This design was run with modified .lib files in place of the original ASAP7 PDK's. Gate delays, capacitances and power were changed (see the excerpt below), so these are not the results of the original ASAP7. The PDK's .lef, .gds and wire RC files are unchanged.

## config.mk

```make
export PLATFORM = asap7
export DESIGN_NAME = run_counter
export DESIGN_NICKNAME = d
export VERILOG_FILES = /design/src/rtl/count_step_checker_pkg.sv /design/src/rtl/count_step_checker_run_counter.sv
export SDC_FILE = /design/constraint.sdc
export NUM_CORES = 1
export LEC_CHECK = 0
export BUFFER_PORTS_ARGS = -buffer_cell BUFx2_ASAP7_75t_R
export CAP_MARGIN = 25
export CORE_AREA = 1.5 1.5 5.6 5.8
export CORNER = TC
export DETAILED_ROUTE_END_ITERATION = 7
export DIE_AREA = 0 0 7.1 7.3
export PLACE_DENSITY_LB_ADDON = 0.3
export SLEW_MARGIN = 10
export SYNTH_ARGS = -nofsm -noshare
export SYNTH_HDL_FRONTEND = slang
export SYNTH_SLANG_ARGS = --single-unit
export TC_NLDM_LIB_FILES = /design/modified/asap7sc7p5t_AO_RVT_TT_nldm_211120.lib /design/modified/asap7sc7p5t_INVBUF_RVT_TT_nldm_220122.lib /design/modified/asap7sc7p5t_OA_RVT_TT_nldm_211120.lib /design/modified/asap7sc7p5t_SIMPLE_RVT_TT_nldm_211120.lib /design/modified/asap7sc7p5t_SEQ_RVT_TT_nldm_220123.lib
export TNS_END_PERCENT = 1
```

## constraint.sdc

```tcl
# times in ps, capacitances in fF
create_clock -name clk -period 210 [get_ports clk]
set_clock_uncertainty 5 [all_clocks]
set_input_delay 21 -clock clk [delete_from_list [all_inputs] [get_ports clk]]
set_output_delay 21 -clock clk [all_outputs]
set_load 2 [all_outputs]
```

## src/rtl/count_step_checker_pkg.sv

```systemverilog
// Shared types and widths for the count step checker.
package count_chk_pkg;

  localparam int COUNT_W    = 3;
  localparam int WRAP_CNT_W = 8;
  localparam int RUN_W      = 4;

  typedef enum logic [1:0] {
    SYNC  = 2'd0,
    TRACK = 2'd1,
    LOST  = 2'd2
  } state_e;

  // The 3-bit arithmetic wraps on its own, so 7+1 gives 0 and 0-1 gives 7.
  function automatic logic [COUNT_W-1:0] next_expected(input logic [COUNT_W-1:0] prev,
                                                       input logic               up);
    return up ? prev + 3'd1 : prev - 3'd1;
  endfunction

endpackage

```

## src/rtl/count_step_checker_run_counter.sv

```systemverilog
// Saturating run-length counter; term flags that this increment reaches LIMIT.
module run_counter
  import count_chk_pkg::*;
#(
  parameter int LIMIT = 3
) (
  input  logic clk,
  input  logic reset,
  input  logic inc,
  input  logic clr,
  output logic term
);

  logic [RUN_W-1:0] cnt_q;
  logic [RUN_W-1:0] cnt_d;

  assign term = inc && (cnt_q >= RUN_W'(LIMIT - 1));

  always_comb begin
    cnt_d = cnt_q;
    if (clr) begin
      cnt_d = '0;
    end else if (inc && (cnt_q != '1)) begin
      cnt_d = cnt_q + 4'd1;
    end
  end

  always_ff @(posedge clk or posedge reset) begin
    if (reset) begin
      cnt_q <= '0;
    end else begin
      cnt_q <= cnt_d;
    end
  end

endmodule

```

## asap7_excerpts/config.mk

```make
# Some lines of asap7/config.mk
# A value set with ?= is a default, which the design's own settings replace.
export DONT_USE_CELLS          = *x1p*_ASAP7* *xp*_ASAP7*
export DONT_USE_CELLS          += SDF* ICG*
export PLACE_DENSITY ?= 0.60
export MIN_ROUTING_LAYER       ?= M2
export MIN_CLK_ROUTING_LAYER   ?= M4
export MAX_ROUTING_LAYER       ?= M7
```

## asap7_excerpts/tech.lef

```lef
# Some lines of asap7/lef/asap7_tech_1x_201209.lef
LAYER M1
  TYPE ROUTING ;
  DIRECTION VERTICAL ;
  PITCH 0.036 ;
  WIDTH 0.018 ;
END M1
LAYER M2
  TYPE ROUTING ;
  DIRECTION HORIZONTAL ;
  WIDTH 0.018 ;
  PITCH 0.045 0.036 ;
END M2
LAYER M3
  TYPE ROUTING ;
  DIRECTION VERTICAL ;
  PITCH 0.036 ;
  WIDTH 0.018 ;
END M3
LAYER M4
  TYPE ROUTING ;
  DIRECTION HORIZONTAL ;
  PITCH 0.048 ;
  WIDTH 0.024 ;
END M4
LAYER M5
  TYPE ROUTING ;
  DIRECTION VERTICAL ;
  PITCH 0.048 ;
  WIDTH 0.024 ;
END M5
LAYER M6
  TYPE ROUTING ;
  DIRECTION HORIZONTAL ;
  PITCH 0.064 ;
  WIDTH 0.032 ;
END M6
LAYER M7
  TYPE ROUTING ;
  DIRECTION VERTICAL ;
  PITCH 0.064 ;
  WIDTH 0.032 ;
  TYPE ROUTING ;
  DIRECTION VERTICAL ;
END M7
# Some lines of asap7/lef/asap7sc7p5t_28_R_1x_220121a.lef
SITE asap7sc7p5t
  CLASS CORE ;
  SIZE 0.054 BY 0.270 ;
END asap7sc7p5t
```

## asap7_excerpts/setRC.tcl

```tcl
# Some lines of asap7/setRC.tcl
# kohm/um and fF/um, for estimates until the routed wires are extracted.
set_layer_rc -layer M2 -resistance 4.62311E-02 -capacitance 1.84542E-01
set_layer_rc -layer M3 -resistance 3.63251E-02 -capacitance 1.53955E-01
set_layer_rc -layer M4 -resistance 2.03083E-02 -capacitance 1.89434E-01
set_layer_rc -layer M5 -resistance 1.93005E-02 -capacitance 1.71593E-01
set_layer_rc -layer M6 -resistance 1.18619E-02 -capacitance 1.76146E-01
set_layer_rc -layer M7 -resistance 1.25311E-02 -capacitance 1.47030E-01
set_wire_rc -signal -resistance 3.23151E-02 -capacitance 1.73323E-01
set_wire_rc -clock -resistance 5.13971E-02 -capacitance 1.44549E-01
```

## asap7_excerpts/modified/cells.lib

```liberty
/* modified .lib (not the original values) */
/* Excerpt of the modified library that the flow read. It holds, for a selection of cell families,
   the type with the most instances after synthesis (run 1). It also covers part of the worst setup
   path after synthesis (run 1). Delay tables are given for some arcs of that path, cut to the rows
   and columns near its slews and loads. Of an arc's conditions, only those that set its delay on
   the path are kept. The other tables are samples, cut to their first index points. All files have
   the units and conditions of the first. Everything else is left out. */
/* /design/modified/asap7sc7p5t_AO_RVT_TT_nldm_211120.lib (modified) */
library (asap7sc7p5t_AO_RVT_TT_nldm_211120) {
  delay_model : table_lookup;
  capacitive_load_unit (1,ff);
  leakage_power_unit : "1pW";
  time_unit : "1ps";
  voltage_unit : "1V";
  nom_voltage : 0.7;
  lu_table_template (delay_template_7x7_x1) {
    variable_1 : input_net_transition;
    variable_2 : total_output_net_capacitance;
  }
  power_lut_template (power_template_7x7_x1) {
    variable_1 : input_transition_time;
    variable_2 : total_output_net_capacitance;
  }
  cell (AOI211x1_ASAP7_75t_R) {
    area : 0.17496;
    leakage_power () {
      value : 76.3886;
    }
    pin (Y) {
      direction : output;
      function : "(!A1 * !B * !C) + (!A2 * !B * !C)";
      timing () {
        related_pin : "B";
        timing_sense : negative_unate;
        timing_type : combinational;
        when : "(!A1 * A2 * !C)";
        cell_fall (delay_template_7x7_x1) {
          index_1 ("10, 20, 40");
          index_2 ("0.72, 1.44");
          values ( \
            "17.1112, 21.3019", \
            "22.4586, 27.2613", \
            "30.1086, 36.6375" \
          );
        }
      }
      internal_power () {
        related_pin : "C";
        when : "(!A1 * !A2 * !B)";
        rise_power (power_template_7x7_x1) {
          index_1 ("5, 10");
          index_2 ("0.72, 1.44");
          values ( \
            "0.327794, 0.332096", \
            "0.319777, 0.323929" \
          );
        }
      }
    }
    pin (A1) {
      direction : input;
      capacitance : 0.928128;
    }
    pin (A2) {
      direction : input;
      capacitance : 1.02272;
    }
    pin (B) {
      direction : input;
      capacitance : 0.995159;
    }
    pin (C) {
      direction : input;
      capacitance : 1.08953;
    }
  }
}
/* /design/modified/asap7sc7p5t_INVBUF_RVT_TT_nldm_220122.lib (modified) */
library (asap7sc7p5t_INVBUF_RVT_TT_nldm_211120) {
  lu_table_template (delay_template_7x7_x1) {
    variable_1 : input_net_transition;
    variable_2 : total_output_net_capacitance;
  }
  power_lut_template (power_template_7x7_x1) {
    variable_1 : input_transition_time;
    variable_2 : total_output_net_capacitance;
  }
  cell (INVx2_ASAP7_75t_R) {
    area : 0.05832;
    leakage_power () {
      value : 119.712;
    }
    pin (Y) {
      direction : output;
      function : "!A";
      timing () {
        related_pin : "A";
        timing_sense : negative_unate;
        timing_type : combinational;
        cell_rise (delay_template_7x7_x1) {
          index_1 ("40, 80");
          index_2 ("1.44, 2.88");
          values ( \
            "18.5861, 25.1044", \
            "25.0311, 34.0532" \
          );
        }
      }
      internal_power () {
        related_pin : "A";
        rise_power (power_template_7x7_x1) {
          index_1 ("5, 10, 20");
          index_2 ("1.44, 2.88");
          values ( \
            "0.240301, 0.247286", \
            "0.227693, 0.233378", \
            "0.226053, 0.229142" \
          );
        }
      }
    }
    pin (A) {
      direction : input;
      capacitance : 1.41944;
    }
  }
}
/* /design/modified/asap7sc7p5t_OA_RVT_TT_nldm_211120.lib (modified) */
library (asap7sc7p5t_OA_RVT_TT_nldm_211120) {
  lu_table_template (delay_template_7x7_x1) {
    variable_1 : input_net_transition;
    variable_2 : total_output_net_capacitance;
  }
  cell (OA211x2_ASAP7_75t_R) {
    area : 0.11664;
    leakage_power () {
      value : 199.642;
    }
    pin (Y) {
      direction : output;
      function : "(A1 * B * C) + (A2 * B * C)";
      timing () {
        related_pin : "A1";
        timing_sense : positive_unate;
        timing_type : combinational;
        cell_rise (delay_template_7x7_x1) {
          index_1 ("5, 10, 20");
          index_2 ("1.44, 2.88, 5.76");
          values ( \
            "23.9653, 27.7792, 34.147", \
            "25.2488, 29.0676, 35.4278", \
            "28.0684, 31.8733, 38.2148" \
          );
        }
      }
    }
    pin (A1) {
      direction : input;
      capacitance : 0.595472;
    }
    pin (A2) {
      direction : input;
      capacitance : 0.630628;
    }
    pin (B) {
      direction : input;
      capacitance : 0.480451;
    }
    pin (C) {
      direction : input;
      capacitance : 0.493434;
    }
  }
}
/* /design/modified/asap7sc7p5t_SIMPLE_RVT_TT_nldm_211120.lib (modified) */
library (asap7sc7p5t_SIMPLE_RVT_TT_nldm_211120) {
  lu_table_template (delay_template_7x7_x1) {
    variable_1 : input_net_transition;
    variable_2 : total_output_net_capacitance;
  }
  cell (AND3x1_ASAP7_75t_R) {
    area : 0.08748;
    leakage_power () {
      value : 66.5016;
    }
    pin (Y) {
      direction : output;
      function : "(A * B * C)";
    }
    pin (A) {
      direction : input;
      capacitance : 0.560267;
    }
    pin (B) {
      direction : input;
      capacitance : 0.525364;
    }
    pin (C) {
      direction : input;
      capacitance : 0.524675;
    }
  }
  cell (AND5x1_ASAP7_75t_R) {
    area : 0.11664;
    pin (Y) {
      direction : output;
      function : "(A * B * C * D * E)";
      timing () {
        related_pin : "B";
        timing_sense : positive_unate;
        timing_type : combinational;
        cell_rise (delay_template_7x7_x1) {
          index_1 ("20, 40, 80");
          index_2 ("5.76, 11.52");
          values ( \
            "93.8632, 130.339", \
            "100.739, 137.237", \
            "112.147, 148.983" \
          );
        }
      }
    }
    pin (A) {
      direction : input;
      capacitance : 0.489681;
    }
    pin (B) {
      direction : input;
      capacitance : 0.444279;
    }
    pin (C) {
      direction : input;
      capacitance : 0.443397;
    }
    pin (D) {
      direction : input;
      capacitance : 0.444764;
    }
    pin (E) {
      direction : input;
      capacitance : 0.479773;
    }
  }
  cell (NOR2x1_ASAP7_75t_R) {
    area : 0.08748;
    leakage_power () {
      value : 94.3722;
    }
    pin (Y) {
      direction : output;
      function : "(!A * !B)";
      timing () {
        related_pin : "A";
        timing_sense : negative_unate;
        timing_type : combinational;
        cell_rise (delay_template_7x7_x1) {
          index_1 ("5, 10, 20");
          index_2 ("0.72, 1.44");
          values ( \
            "12.9146, 16.8187", \
            "15.0069, 18.9418", \
            "18.3289, 22.7074" \
          );
        }
      }
    }
    pin (A) {
      direction : input;
      capacitance : 0.841142;
    }
    pin (B) {
      direction : input;
      capacitance : 0.854431;
    }
  }
  cell (OR3x1_ASAP7_75t_R) {
    area : 0.08748;
    leakage_power () {
      value : 116.568;
    }
    pin (Y) {
      direction : output;
      function : "(A) + (B) + (C)";
      timing () {
        related_pin : "A";
        timing_sense : positive_unate;
        timing_type : combinational;
        cell_rise (delay_template_7x7_x1) {
          index_1 ("5, 10, 20");
          index_2 ("0.72, 1.44");
          values ( \
            "16.6309, 20.4562", \
            "18.7255, 22.5436", \
            "22.3193, 26.1466" \
          );
        }
      }
    }
    pin (A) {
      direction : input;
      capacitance : 0.573764;
    }
    pin (B) {
      direction : input;
      capacitance : 0.53647;
    }
    pin (C) {
      direction : input;
      capacitance : 0.536748;
    }
  }
  cell (TIEHIx1_ASAP7_75t_R) {
    area : 0.04374;
    leakage_power () {
      value : 0.982053;
    }
    pin (H) {
      direction : output;
      function : "1";
    }
  }
}
/* /design/modified/asap7sc7p5t_SEQ_RVT_TT_nldm_220123.lib (modified) */
library (asap7sc7p5t_SEQ_RVT_TT_nldm_220123) {
  lu_table_template (delay_template_7x7) {
    variable_1 : input_net_transition;
    variable_2 : total_output_net_capacitance;
  }
  power_lut_template (passive_power_template_7x1) {
    variable_1 : input_transition_time;
  }
  cell (DFFASRHQNx1_ASAP7_75t_R) {
    area : 0.37908;
    leakage_power () {
      value : 190.446;
    }
    pin (QN) {
      direction : output;
      function : "IQN";
      timing () {
        related_pin : "CLK";
        timing_sense : non_unate;
        timing_type : rising_edge;
        cell_fall (delay_template_7x7) {
          index_1 ("5, 10");
          index_2 ("2.88, 5.76");
          values ( \
            "61.1667, 73.3872", \
            "62.7403, 74.9608" \
          );
        }
      }
    }
    pin (CLK) {
      direction : input;
      capacitance : 0.393464;
      internal_power () {
        when : "(!D * !RESETN * !SETN * !QN)";
        rise_power (passive_power_template_7x1) {
          index_1 ("5, 10");
          values ( \
            "0.392511, 0.388239" \
          );
        }
      }
    }
    pin (D) {
      direction : input;
      capacitance : 0.477427;
    }
    pin (RESETN) {
      direction : input;
      capacitance : 0.628821;
    }
    pin (SETN) {
      direction : input;
      capacitance : 0.917532;
    }
    ff (IQN,IQNN) {
      clear : "!SETN";
      clocked_on : "CLK";
      next_state : "!D";
      preset : "!RESETN";
    }
  }
}
```

(results with the modified .lib)
Yosys cells after proc, flatten, opt, wreduce, memory -nomap -nowiden
Index checks and enable logic that the tools add are counted.

Register bits: 4. Bits in latches: 0. Memory bits (writable): 0. Memory bits (read-only): 0. Bits of input ports: 4. Output and inout port bits: 1. Logic and storage cells: 9. Memories: 0.

Add/sub/neg operators: 1. $mul: 0. Div/mod/pow operators: 0. Magnitude comparators: 1. Eq/ne operators: 1. Shift operators: 0. Mux-type cells: 2. Bitwise logic cells: 0. Reduce and logical (&&, ||, !) cells: 3.

Operator list (count): 2-to-1 mux 4 bit (2); adder 4 x 1 -> 4 bit, second input constant (1); >= comparator 4 x 2 -> 1 bit, second input constant (1); inequality test 4 bit, second input constant (1); logical AND 1 bit (2); nonzero test 2 bit (1).

Depth between registers and ports, before layout
Gate-level depths: netlist (run 1).

Depth after elaboration: 4. Mapped depth: 3. Gate-level depth less buffers: 3.

Worst setup path before layout (run 1)
No wires, ideal clock.

Path type: register to register. Start point: register cnt_q[1]. End point: register cnt_q[2]. Library setup time: 13.5 ps. Arrival: 172.5 ps. Data required time: 191.5 ps. Slack: 19.0 ps. Cell stages (with the launch flop): 4. Buffers on the path: 0. Period minus slack after synthesis: 191.0 ps. Cells stage by stage: DFFASRHQNx1 > INVx2 > AND5x1 > AOI211x1.

Longest elaborated chain between the ends: 3. Elaborated cells between the ends (all ways): 6. Classes of those cells: add/sub: 1; eq/ne: 1; mux: 2; reduce/logical: 2.

RTL lines: start: declaration (line count_step_checker_run_counter.sv:14) `logic [RUN_W-1:0] cnt_q;`; start signal: assignment (line count_step_checker_run_counter.sv:32) `cnt_q <= cnt_d;`; adder 4 x 1 -> 4 bit or inequality test 4 bit (tied branches) (line count_step_checker_run_counter.sv:24, count_step_checker_run_counter.sv:23); 2-to-1 mux 4 bit or logical AND 1 bit (tied branches) (line count_step_checker_run_counter.sv:23) `end else if (inc && (cnt_q != '1)) begin`; 2-to-1 mux 4 bit or nonzero test 2 bit (tied branches).

Several ways; a longest one is shown, not always the timed one. The select of a mux whose other input is x is not followed. A chain may end at the register's enable or synchronous reset.

Worst setup path after layout (run 1)
Start point: register cnt_q[1]. End point: output term.

Longest elaborated chain between the ends: 2.

RTL lines: >= comparator 4 x 2 -> 1 bit (line count_step_checker_run_counter.sv:17) `assign term = inc && (cnt_q >= RUN_W'(LIMIT - 1));`; logical AND 1 bit (line count_step_checker_run_counter.sv:17); end: declaration (line count_step_checker_run_counter.sv:11) `output logic term`.

Every way passes these cells.

The excerpt's cells in the synthesized netlist (run 1)
Cells by type: DFFASRHQNx1 (count 4, total area 1.516 um^2); AOI211x1 (count 3, total area 0.525 um^2); INVx2 (count 3, total area 0.175 um^2); AND3x1 (count 2, total area 0.175 um^2); OR3x1 (count 2, total area 0.175 um^2); AND5x1 (count 1, total area 0.117 um^2); OA211x2 (count 1, total area 0.117 um^2); NOR2x1 (count 1, total area 0.087 um^2); TIEHIx1 (count 1, total area 0.044 um^2); other types (4) (count 5, total area 0.423 um^2); all cells (count 23, total area 3.353 um^2).

Cell delays on the worst setup path before layout (run 1)
No wires, ideal clock.

Path type: register to register. Clock arrival at the launching flip-flop: 0.0 ps.

Arc by arc: DFFASRHQNx1 (timing arc CLK -> QN, transitions rise -> fall, input slew 0.0 ps, load 4.31 fF, arc delay 65.7 ps); INVx2 (timing arc A -> Y, transitions fall -> rise, input slew 43.0 ps, load 1.36 fF, arc delay 18.7 ps); AND5x1 (timing arc B -> Y, transitions rise -> rise, input slew 21.0 ps, load 0.98 fF, arc delay 63.9 ps); AOI211x1 (timing arc B -> Y, transitions rise -> fall, input slew 29.5 ps, load 0.47 fF, arc delay 24.2 ps).

Arrival: 172.5 ps. Data required time: 191.5 ps. Slack: 19.0 ps.

(results with the modified .lib)
==> results of run 1 <==
-- stage by stage --
| step | instance area, um2 | hold slack (ps) |
|---|---|---|
| floorplan | 3.48 | 6.77 |
| global placement | 4.65 | 30.9 |
| detailed placement | 4.65 | 31.9 |
| CTS | 5.31 | 4.07 |
| global route | 5.31 | 4.59 |
| finish | 5.31 | 4.58 |
-- metal layers --
layer  part of all wire [%]  vias up  GRT usage (%)  wire length (um)
M1                        -      108              -                 -
M2                       23      147           2.25                16
M3                       57       15           4.54                40
M4                      7.1        7          0.649                 5
M5                       10        0           1.70                 7
M6                        0        0              0                 0
M7                        0        -              0                 0
-- path summary, 6_finish.rpt --
path | start | to | cells past startpoint
max | cnt_q[1] | term | 3
min | clr | cnt_q[3] | 2
max reg2reg | cnt_q[1] | cnt_q[0] | 4
min reg2reg | cnt_q[3] | cnt_q[3] | 2
max in group asynchronous | reset | cnt_q[0] | 3
min in group asynchronous | reset | cnt_q[1] | 3
-- cell families (layout without fill, tap and decap cells) --
kind of cell	count (synthesis)	after routing	synth area share, %
simple gates	7	7	20.0
compound gates	6	6	25.7
buf+inv	5	17	7.83
flops	4	4	45.2
other cells	1	4	1.30
-- critical path, stage by stage (launching register included) --
cell                     delay [ps]
DFFASRHQNx1_ASAP7_75t_R          56
AND3x1_ASAP7_75t_R               45
NOR2x1_ASAP7_75t_R               16
BUFx3_ASAP7_75t_R                30
-- layout by cell type, fill, tap and decap left out --
master	count
AOI211x1_ASAP7_75t_R	3
OR4x2_ASAP7_75t_R	1
BUFx3_ASAP7_75t_R	5
TIEHIx1_ASAP7_75t_R	4
NOR2x1_ASAP7_75t_R	1
OR3x1_ASAP7_75t_R	2
AND3x1_ASAP7_75t_R	2
DFFASRHQNx1_ASAP7_75t_R	4
INVx2_ASAP7_75t_R	3
AND5x1_ASAP7_75t_R	1
OA21x2_ASAP7_75t_R	1
BUFx2_ASAP7_75t_R	7
INVx1_ASAP7_75t_R	2
OA211x2_ASAP7_75t_R	1
AOI21x1_ASAP7_75t_R	1
-- Yosys cell counts, types with 2 or more instances --
library cell	n
AOI211x1_ASAP7_75t_R	3
DFFASRHQNx1_ASAP7_75t_R	4
AND3x1_ASAP7_75t_R	2
INVx2_ASAP7_75t_R	3
OR3x1_ASAP7_75t_R	2
INVx1_ASAP7_75t_R	2
-- power by group through the flow --
stage,clock network [uW],logic (uW),registers (uW)
floorplan,0,5.44,24.1
global placement,0,8.31,24.3
detailed placement,0,8.48,24.3
CTS,30.1,11.1,23.3
global route,31.2,11.6,23.4
finish,29.8,11.1,23.3
-- what timing repair did --
item,CTS,global route
hold buffers,1,0
endpoints found under the setup margin,1,3
pin swaps,1,0
setup buffers,4,0
endpoints found under the hold margin,4,0
gates resized for setup,1,0
-- cell type report --
type / instances / share of cell area [%]
clock buffer: 3 / 4.12
inverter: 5 / 4.95
multi-input combinational: 13 / 28.8
sequential: 4 / 28.6
tap: 30 / 16.5
tie: 4 / 3.30
timing repair buffer: 9 / 13.7
==> PnR_summary.wiki, run 1 <==
{| class="wikitable"
! Metric !! Value
|-
| TNS Setup || -20.5 ps
|-
| DRC violation total after the first TritonRoute iteration || 4
|-
| Worst Hold Class || in2reg
|-
| Fraction of final layout cells with drive strength greater than 1 || 47.4%
|-
| RSZ-0062 raised after global routing || true
|-
| Site row count || 15
|-
| Count of warnings emitted by yosys || 1
|-
| Synth area leader || DFFASRHQNx1_ASAP7_75t_R
|-
| DRC || 0
|-
| Clock insertion delay at the later pin of the skew report || 44 ps
|-
| Post-synthesis async set-or-reset flop share || 100%
|-
| Registers with the most flip-flops || cnt_q (4)
|-
| Total leakage power || 0.00314 uW
|-
| Maximum resistive drop on vdd || 3910 uV
|-
| CTS tree || built
|-
| Global route overflow || 0
|-
| TritonCTS buffer count || 3
|-
| Area of the multi-input gates || 1.53 um2
|-
| Sequential cell area || 1.52 um2
|-
| Clock sink count || 4
|-
| Power Density || 12,100 mW/mm2
|-
| Number of nets in the finished design || 44
|-
| Internal cell power || 50.3 uW
|-
| Reported net switching power || 13.9 uW
|-
| Total inserted antenna cells || 0
|-
| Worst-Margin Slew || 51.7 ps
|-
| I/O pin cnt || 5
|-
| Final Non-Filler Cells || 68
|-
| Cell area after technology mapping || 3.35 um2
|-
| Flip-flop count of the largest register after layout || 4
|-
| Maximum clock rate || 4.58 GHz
|-
| HPWL reported at the end of detailed placement || 54.2 um
|-
| Port-buffer cells || 4
|-
| Pre-CTS setup slack || 6.80 ps
|-
| Fillcell total || 82
|-
| Post-synthesis cell count || 23
|-
| Startpoint type of the worst setup path || flip-flop
|-
| Die outline area || 51.8 um2
|-
| Finish-stage setup viols || 3
|-
| Final cycle utilization of the critical path || 104%
|-
| Pin count of the biggest net entering global routing || 6
|-
| Max-slew violation count || 0
|-
| Final ANT Viol Nets || 0
|-
| Highest net fanout along the worst path || 2
|-
| Primary FF master, synth || DFFASRHQNx1_ASAP7_75t_R
|-
| Horiz. Die Dim || 7.10 um
|-
| Initial Utilization || 20.4%
|-
| GPL Wtd Cong || 0.457
|-
| Chip Height || 7.30 um
|-
| CTS max path bufs || 2
|-
| Post-layout worst setup margin || -8.39 ps
|-
| Final hold viol count || 0
|-
| Average vias per placed instance || 4.07
|-
| Register bit total from synthesis || 4
|-
| Top cells by area, synth || DFFASRHQNx1_ASAP7_75t_R 45%, AOI211x1_ASAP7_75t_R 16%, AND3x1_ASAP7_75t_R 5.2%
|-
| Vias after detailed routing || 277
|-
| Run status || finished, violations left
|-
| Vias in the first global route || 304
|-
| Switching share of power || 21.7%
|-
| Share of the synthesized area in the top cell type || 45.2%
|-
| Post-synth cell types || 13
|-
| Root Buffer || BUFx2_ASAP7_75t_R
|-
| Sequential power share || 36.3%
|-
| Register with the highest flop count || cnt_q
|-
| Minimum period implied by the final worst setup slack || 218 ps
|-
| Final routed wirelength across all metal layers || 70 um
|-
| Standard cell core area || 16.4 um2
|-
| First-pass GRT wire length || 117 um
|-
| First-pass iteration count of the detailed router || 2
|-
| Inst Count DP || 60
|-
| Clock transition at the registers of the reported paths || 11 ps
|-
| Max-Slew Margin vs Limit || 83.8%
|-
| Violated checks || negative setup slack
|-
| Power share of the combinational group || 17.2%
|-
| Share of the yosys chip area belonging to registers || 45.2%
|-
| Data required time of the critical path || 184 ps
|-
| Clock power frac || 46.4%
|-
| H-Tree Level Count || 1
|-
| Overall fraction of global-route tracks in use || 1.87%
|-
| Max Cap Viol || 0
|-
| Final standard cell utilization of the core || 32.4%
|-
| Overall Power || 64.2 uW
|-
| Synthesized area per cell || 0.146 um2
|-
| Layout area overhead || 58.3%
|-
| Worst R2R Setup Slack || -8 ps
|-
| Average routed wire per standard cell || 1.03 um
|-
| Category of the worst setup path capture point || output pin
|-
| Crit Path Category || reg2out
|-
| Data arrival time of the worst path || 192 ps
|}
No activity file was read; power rests on OpenSTA's default activity.
==> run 2: changes to the inputs <==
--- a/config.mk
+++ b/config.mk
@@ -7,10 +7,11 @@
 export LEC_CHECK = 0
 export BUFFER_PORTS_ARGS = -buffer_cell BUFx2_ASAP7_75t_R
 export CAP_MARGIN = 25
-export CORE_AREA = 1.5 1.5 5.6 5.8
+export CORE_AREA = 1 1 5.1 5.3
 export CORNER = TC
 export DETAILED_ROUTE_END_ITERATION = 7
-export DIE_AREA = 0 0 7.1 7.3
+export DIE_AREA = 0 0 6.1 6.3
+export MAX_ROUTING_LAYER = M5
 export PLACE_DENSITY_LB_ADDON = 0.3
 export SLEW_MARGIN = 10
 export SYNTH_ARGS = -nofsm -noshare
(results with the modified .lib)
==> PnR_summary.wiki, run 2 (synthesis results as in run 1) <==
{| class="wikitable"
! Metric !! Value
|-
| Sequential power share || 35.8% (-0.5 points)
|-
| Max Cap Viol || 0 (unchanged)
|-
| Global route overflow || 0 (unchanged)
|-
| DRC || 0 (unchanged)
|-
| Post-layout worst setup margin || -6.21 ps (+2.18 ps)
|-
| Max-slew violation count || 0 (unchanged)
|-
| Worst Hold Class || in2reg
|-
| Data required time of the critical path || 225 ps (+41 ps)
|-
| Total leakage power || 0.00347 uW (+11%)
|-
| Startpoint type of the worst setup path || flip-flop
|-
| Hold Crit Endpoint || cnt_q[3]
|-
| Site row count || 15 (unchanged)
|-
| First-pass GRT wire length || 120 um (+2.6%)
|-
| Clock transition at the registers of the reported paths || 11 ps (about the same)
|-
| Power share of the combinational group || 18.4% (+1.2 points)
|-
| Clock insertion delay at the later pin of the skew report || 44 ps (about the same)
|-
| Register with the highest flop count || cnt_q
|-
| Hold path startpoint || clr
|-
| Total inserted antenna cells || 0 (unchanged)
|-
| Internal cell power || 51.0 uW (+1.5%)
|-
| TritonCTS buffer count || 3 (unchanged)
|-
| Chip Height || 6.30 um (-14%)
|-
| Flip-flop count of the largest register after layout || 4 (unchanged)
|-
| Final cycle utilization of the critical path || 103% (-1.0 points)
|-
| Category of the worst setup path capture point || flip-flop
|-
| Minimum period implied by the final worst setup slack || 216 ps (-2.18 ps)
|-
| DRC violation total after the first TritonRoute iteration || 6 (+2)
|-
| I/O pin cnt || 5 (unchanged)
|-
| Reported net switching power || 14.0 uW (+0.73%)
|-
| GPL Wtd Cong || 0.468 (+2.3%)
|-
| Violated checks || negative setup slack
|-
| Inst Count DP || 60 (unchanged)
|-
| Max-Slew Margin vs Limit || 83.1% (-0.77 points)
|-
| H-Tree Level Count || 1 (unchanged)
|-
| Standard cell core area || 16.4 um2 (unchanged)
|-
| Crit Path Category || reg2reg
|-
| Die outline area || 38.4 um2 (-26%)
|-
| Run status || finished, violations left
|-
| Cell area after layout || 5.48 um2 (+3.3%)
|-
| Switching share of power || 21.6% (-0.13 points)
|-
| Pin count of the biggest net entering global routing || 6 (unchanged)
|-
| Maximum resistive drop on vdd || 3760 uV (-3.8%)
|-
| Port-buffer cells || 4 (unchanged)
|-
| Registers with the most flip-flops || cnt_q (4)
|-
| Horiz. Die Dim || 6.10 um (-14%)
|-
| Data arrival time of the worst path || 231 ps (+39 ps)
|-
| Final hold viol count || 0 (unchanged)
|-
| Highest net fanout along the worst path || 5 (+3)
|-
| CP max stage cell || DFFASRHQNx1_ASAP7_75t_R
|-
| List of cells traversed by the critical path || BUFx3 -> OR3x1 -> AND3x1 -> AOI211x1
|-
| HPWL reported at the end of detailed placement || 55.7 um (+2.8%)
|-
| Fraction of final layout cells with drive strength greater than 1 || 50.0% (+2.6 points)
|-
| CTS tree || built
|-
| Post-Place Cell Area || 4.65 um2 (unchanged)
|-
| Clock sink count || 4 (unchanged)
|-
| Average vias per placed instance || 3.94 (-3.2%)
|-
| Maximum clock rate || 4.63 GHz (+1.0%)
|-
| Worst R2R Setup Slack || -6 ps (+2 ps)
|-
| Vias in the first global route || 309 (+1.6%)
|-
| Root Buffer || BUFx2_ASAP7_75t_R
|-
| Average routed wire per standard cell || 0.971 um (-5.6%)
|-
| RSZ-0062 raised after global routing || true
|-
| Startpoint of the worst-slack reg-to-reg timing path || cnt_q[2]
|-
| Cells on Worst Hold Path || 2 (unchanged)
|-
| Commonest cells after routing, fill and taps aside || 7 x BUFx2_ASAP7_75t_R, 7 x BUFx3_ASAP7_75t_R, 4 x DFFASRHQNx1_ASAP7_75t_R, 4 x TIEHIx1_ASAP7_75t_R
|-
| Overall fraction of global-route tracks in use || 3.36% (+1.5 points)
|-
| Pre-CTS setup slack || 5.89 ps (-0.912 ps)
|-
| Final ANT Viol Nets || 0 (unchanged)
|-
| Clock power frac || 45.7% (-0.7 points)
|-
| Power Density || 11,900 mW/mm2 (-1.9%)
|-
| Initial Utilization || 20.4% (unchanged)
|-
| Worst-Margin Slew || 54.2 ps (+2.48 ps)
|-
| Worst slack on hold paths || 5.81 ps (+1.23 ps)
|-
| Number of nets in the finished design || 46 (+4.5%)
|-
| Reg2Reg Depth || 4 (unchanged)
|-
| Final Non-Filler Cells || 70 (+2.9%)
|-
| Final routed wirelength across all metal layers || 68 um (-2.9%)
|-
| Destination of the worst register-to-register timing path || cnt_q[0]
|-
| Layout area overhead || 63.5%
|-
| Largest stage delay on the critical path || 55 ps (about the same)
|-
| CTS max path bufs || 2 (unchanged)
|-
| First-pass iteration count of the detailed router || 2 (unchanged)
|-
| Finish-stage setup viols || 3 (unchanged)
|-
| Vias after detailed routing || 276 (-0.36%)
|}
## run 2: cell types whose count changed in the layout (fill, tap and decap cells not counted)
| cell | previous run | this run |
|---|---|---|
| BUFx3_ASAP7_75t_R | 5 | 7 |
## run 2: timing repair
item,CTS,global route
cloned,0,0
hold endpoints to repair,4,0
gates resized for setup,1,0
hold buffers,1,0
pin swaps,2,0
endpoints found under the setup margin,1,3
setup buffers,6,0
## run 2: critical path: cells and delay by family, from the launching register on
kind                   cells  cell delay, ps
buffers and inverters      1              35
AOI/OAI and AO/OA          1              28
DFF                        1              55
and+or+nand+nor            2              69
## run 2: metal layers
layer / share of wire, % / wire length [um] / vias up / global-route usage, %
M5: 5.9 / 4 / 0 / 2.18
M4: 7.4 / 5 / 4 / 0.115
M1: - / - / 112 / -
M7: 0 / 0 / - / -
M2: 24 / 16 / 144 / 3.70
M6: 0 / 0 / 0 / -
M3: 62 / 42 / 16 / 6.27
## run 2: worst max-delay path by stage
stage	start	endpoint	slack, ps	depth (start not counted)
2_1_floorplan	cnt_q[1]	cnt_q[2]	19	3
5_1_grt	cnt_q[2]	cnt_q[0]	-16	4
6_report	cnt_q[2]	cnt_q[0]	-6	4
3_3_place_gp	cnt_q[1]	cnt_q[2]	10	3
4_1_cts	cnt_q[2]	cnt_q[0]	-8	4
3_5_place_dp	cnt_q[1]	cnt_q[2]	6	3
## run 2: area by class of cell
type / count / area, um2
fill: 86 / 10.9
multi-input combinational: 13 / 1.53
tie: 4 / 0.175
inverter: 5 / 0.262
timing repair buffer: 11 / 0.904
sequential: 4 / 1.52
tap: 30 / 0.875
clock buffer: 3 / 0.219
## run 2: power groups by stage
stage / Combinational [uW] / Sequential [uW] / Clock [uW]
floorplan: 5.44 / 24.1 / 0
global placement: 8.26 / 24.3 / 0
detailed placement: 8.47 / 24.4 / 0
CTS: 11.9 / 23.3 / 29.8
global route: 12.4 / 23.4 / 30.9
finish: 12.0 / 23.3 / 29.8
## run 2: per-stage QoR
stage               util [%]  TNS (ps)  power, uW
finish                  33.4     -14.4       65.1
global placement        28.4         0       32.6
floorplan                  -         0       29.5
detailed placement      28.4         0       32.9
CTS                     33.4     -16.7       65.1
global route            33.4     -38.6       66.8
==> run 3: changes to the inputs <==
--- a/config.mk
+++ b/config.mk
@@ -9,6 +9,8 @@
 export CAP_MARGIN = 25
 export CORE_AREA = 1 1 5.1 5.3
 export CORNER = TC
+export CTS_CLUSTER_DIAMETER = 25
+export CTS_CLUSTER_SIZE = 28
 export DETAILED_ROUTE_END_ITERATION = 7
 export DIE_AREA = 0 0 6.1 6.3
 export MAX_ROUTING_LAYER = M5
==> constraint.sdc (replaced) <==
# times in ps, capacitances in fF
create_clock -name clk -period 230 [get_ports clk]
set_clock_uncertainty 5 [all_clocks]
set_input_delay 23 -clock clk [delete_from_list [all_inputs] [get_ports clk]]
set_output_delay 23 -clock clk [all_outputs]
set_load 2 [all_outputs]
(results with the modified .lib)
==> PnR_summary.wiki, run 3 (synthesis results as in run 1) <==
{| class="wikitable"
! Metric !! Value
|-
| Final ANT Viol Nets || 0 (unchanged)
|-
| DRC violation total after the first TritonRoute iteration || 10 (+4)
|-
| Fraction of final layout cells with drive strength greater than 1 || 45.9% (-4.1 points)
|-
| Standard cell core area || 16.4 um2 (unchanged)
|-
| HPWL reported at the end of detailed placement || 55.7 um (unchanged)
|-
| Pin count of the biggest net entering global routing || 6 (unchanged)
|-
| Category of the worst setup path capture point || output pin
|-
| Fillcell total || 87 (+1.2%)
|-
| Power Density || 11,200 mW/mm2 (-5.6%)
|-
| Clock transition at the registers of the reported paths || 11 ps (about the same)
|-
| Flip-flop count of the largest register after layout || 4 (unchanged)
|-
| Register with the highest flop count || cnt_q
|-
| Max Cap Viol || 0 (unchanged)
|-
| TNS Setup || 0 ps (+14.4 ps)
|-
| Post-Place Cell Area || 4.65 um2 (unchanged)
|-
| Vias after detailed routing || 279 (+1.1%)
|-
| Vias in the first global route || 294 (-4.9%)
|-
| Max-Slew Margin vs Limit || 83.1% (about the same)
|-
| Worst Hold Class || in2reg
|-
| Max-slew violation count || 0 (unchanged)
|-
| Maximum clock rate || 4.58 GHz
|-
| CTS tree || built
|-
| H-Tree Level Count || 1 (unchanged)
|-
| Inst Count DP || 60 (unchanged)
|-
| Port-buffer cells || 4 (unchanged)
|-
| Most frequent standard cell in the layout excluding fill and tap cells || BUFx2_ASAP7_75t_R
|-
| Worst-Margin Slew || 54.2 ps (-0.0422 ps)
|-
| Horiz. Die Dim || 6.10 um (unchanged)
|-
| Minimum period implied by the final worst setup slack || 218 ps
|-
| Overall fraction of global-route tracks in use || 3.23% (-0.13 points)
|-
| GPL Wtd Cong || 0.468 (unchanged)
|-
| TritonCTS buffer count || 3 (unchanged)
|-
| I/O pin cnt || 5 (unchanged)
|-
| Registers with the most flip-flops || cnt_q (4)
|-
| Root Buffer || BUFx2_ASAP7_75t_R
|-
| Global route overflow || 0 (unchanged)
|-
| First-pass GRT wire length || 116 um (-3.3%)
|-
| Initial Utilization || 20.4% (unchanged)
|-
| Cell area after layout || 5.21 um2 (-5.1%)
|-
| Sequential cell area || 1.52 um2 (unchanged)
|-
| Crit Path Category || reg2out
|-
| Final hold viol count || 0 (unchanged)
|-
| Clock sink count || 4 (unchanged)
|-
| RSZ-0062 raised after global routing || false
|-
| Total inserted antenna cells || 0 (unchanged)
|-
| Die outline area || 38.4 um2 (unchanged)
|-
| Average routed wire per standard cell || 0.985 um (+1.4%)
|-
| Commonest cells after routing, fill and taps aside || 8 x BUFx2_ASAP7_75t_R, 4 x DFFASRHQNx1_ASAP7_75t_R, 4 x TIEHIx1_ASAP7_75t_R
|-
| Highest net fanout along the worst path || 2 (-3)
|-
| Finish-stage setup viols || 0 (-3)
|-
| Area of the multi-input gates || 1.53 um2 (unchanged)
|-
| Site row count || 15 (unchanged)
|-
| Average vias per placed instance || 4.16 (+5.6%)
|-
| Number of nets in the finished design || 43 (-6.5%)
|-
| DRC || 0 (unchanged)
|-
| Data arrival time of the worst path || 190 ps (-41 ps)
|-
| Clock insertion delay at the later pin of the skew report || 44 ps (about the same)
|-
| Total leakage power || 0.00290 uW (-16%)
|-
| Startpoint type of the worst setup path || flip-flop
|-
| First-pass iteration count of the detailed router || 2 (unchanged)
|-
| Run status || finished clean
|-
| Maximum resistive drop on vdd || 3430 uV (-8.8%)
|-
| Layout area overhead || 55.2%
|-
| Quantity of gates resized following cts || 0 (-1)
|-
| Final Non-Filler Cells || 67 (-4.3%)
|-
| Final cycle utilization of the critical path || 95.0%
|-
| Data required time of the critical path || 202 ps (-23 ps)
|-
| Final routed wirelength across all metal layers || 66 um (-2.9%)
|-
| Chip Height || 6.30 um (unchanged)
|-
| CTS max path bufs || 2 (unchanged)
|}
[run 3: worst max-delay path: stages (launching register included)]
cell                     delay [ps]
DFFASRHQNx1_ASAP7_75t_R          55
AND3x1_ASAP7_75t_R               44
NOR2x1_ASAP7_75t_R               16
BUFx2_ASAP7_75t_R                32
[run 3: path summary, 6_finish.rpt]
| path | startpoint | end | slack (ps) | depth (start not counted) |
|---|---|---|---|---|
| setup / recovery | cnt_q[1] | term | 12 | 3 |
| hold / removal | clr | cnt_q[3] | 8 | 2 |
| setup reg to reg | cnt_q[1] | cnt_q[0] | 12 | 4 |
| hold reg to reg | cnt_q[3] | cnt_q[3] | 82 | 2 |
| max in group asynchronous | reset | cnt_q[0] | 198 | 3 |
| min in group asynchronous | reset | cnt_q[3] | 9 | 3 |
[run 3: layout make-up]
| class | instances | area share (%) |
|---|---|---|
| Timing Repair Buffer | 8 | 12.0 |
| Tie cell | 4 | 3.36 |
| Tap cell | 30 | 16.8 |
| Inverter | 5 | 5.04 |
| Multi-Input combinational cell | 13 | 29.4 |
| Sequential cell | 4 | 29.1 |
| Clock buffer | 3 | 4.20 |
[run 3: routing by layer]
metal  wire length (um)  track usage (%)
M6                    0                -
M4                    4            0.115
M7                    0                -
M5                    4             2.18
M3                   40             5.94
M2                   16             3.60
[run 3: where the power goes]
group          switching, uW  internal (uW)
Sequential              1.09           20.2
Clock                   6.86           20.4
Combinational           4.79           4.99
Total                   12.7           45.6
[run 3: timing repair]
| item | in CTS | in global routing |
|---|---|---|
| setup endpoints to repair | 1 | 0 |
| setup buffers | 3 | 0 |
| hold endpoints to repair | 4 | 0 |
| hold buffers | 1 | 0 |
[run 3: metrics by stage]
step	hold slack, ps	total power [uW]	util (%)	setup WS [ps]
final	7.55	58.3	31.7	11.6
after global routing	7.47	59.8	31.7	2.51
after CTS	6.85	58.3	31.7	10.0
after detailed placement	33.7	30.0	28.4	25.9
after global placement	32.5	29.7	28.4	29.6
after floorplan	8.77	26.9	-	39.0
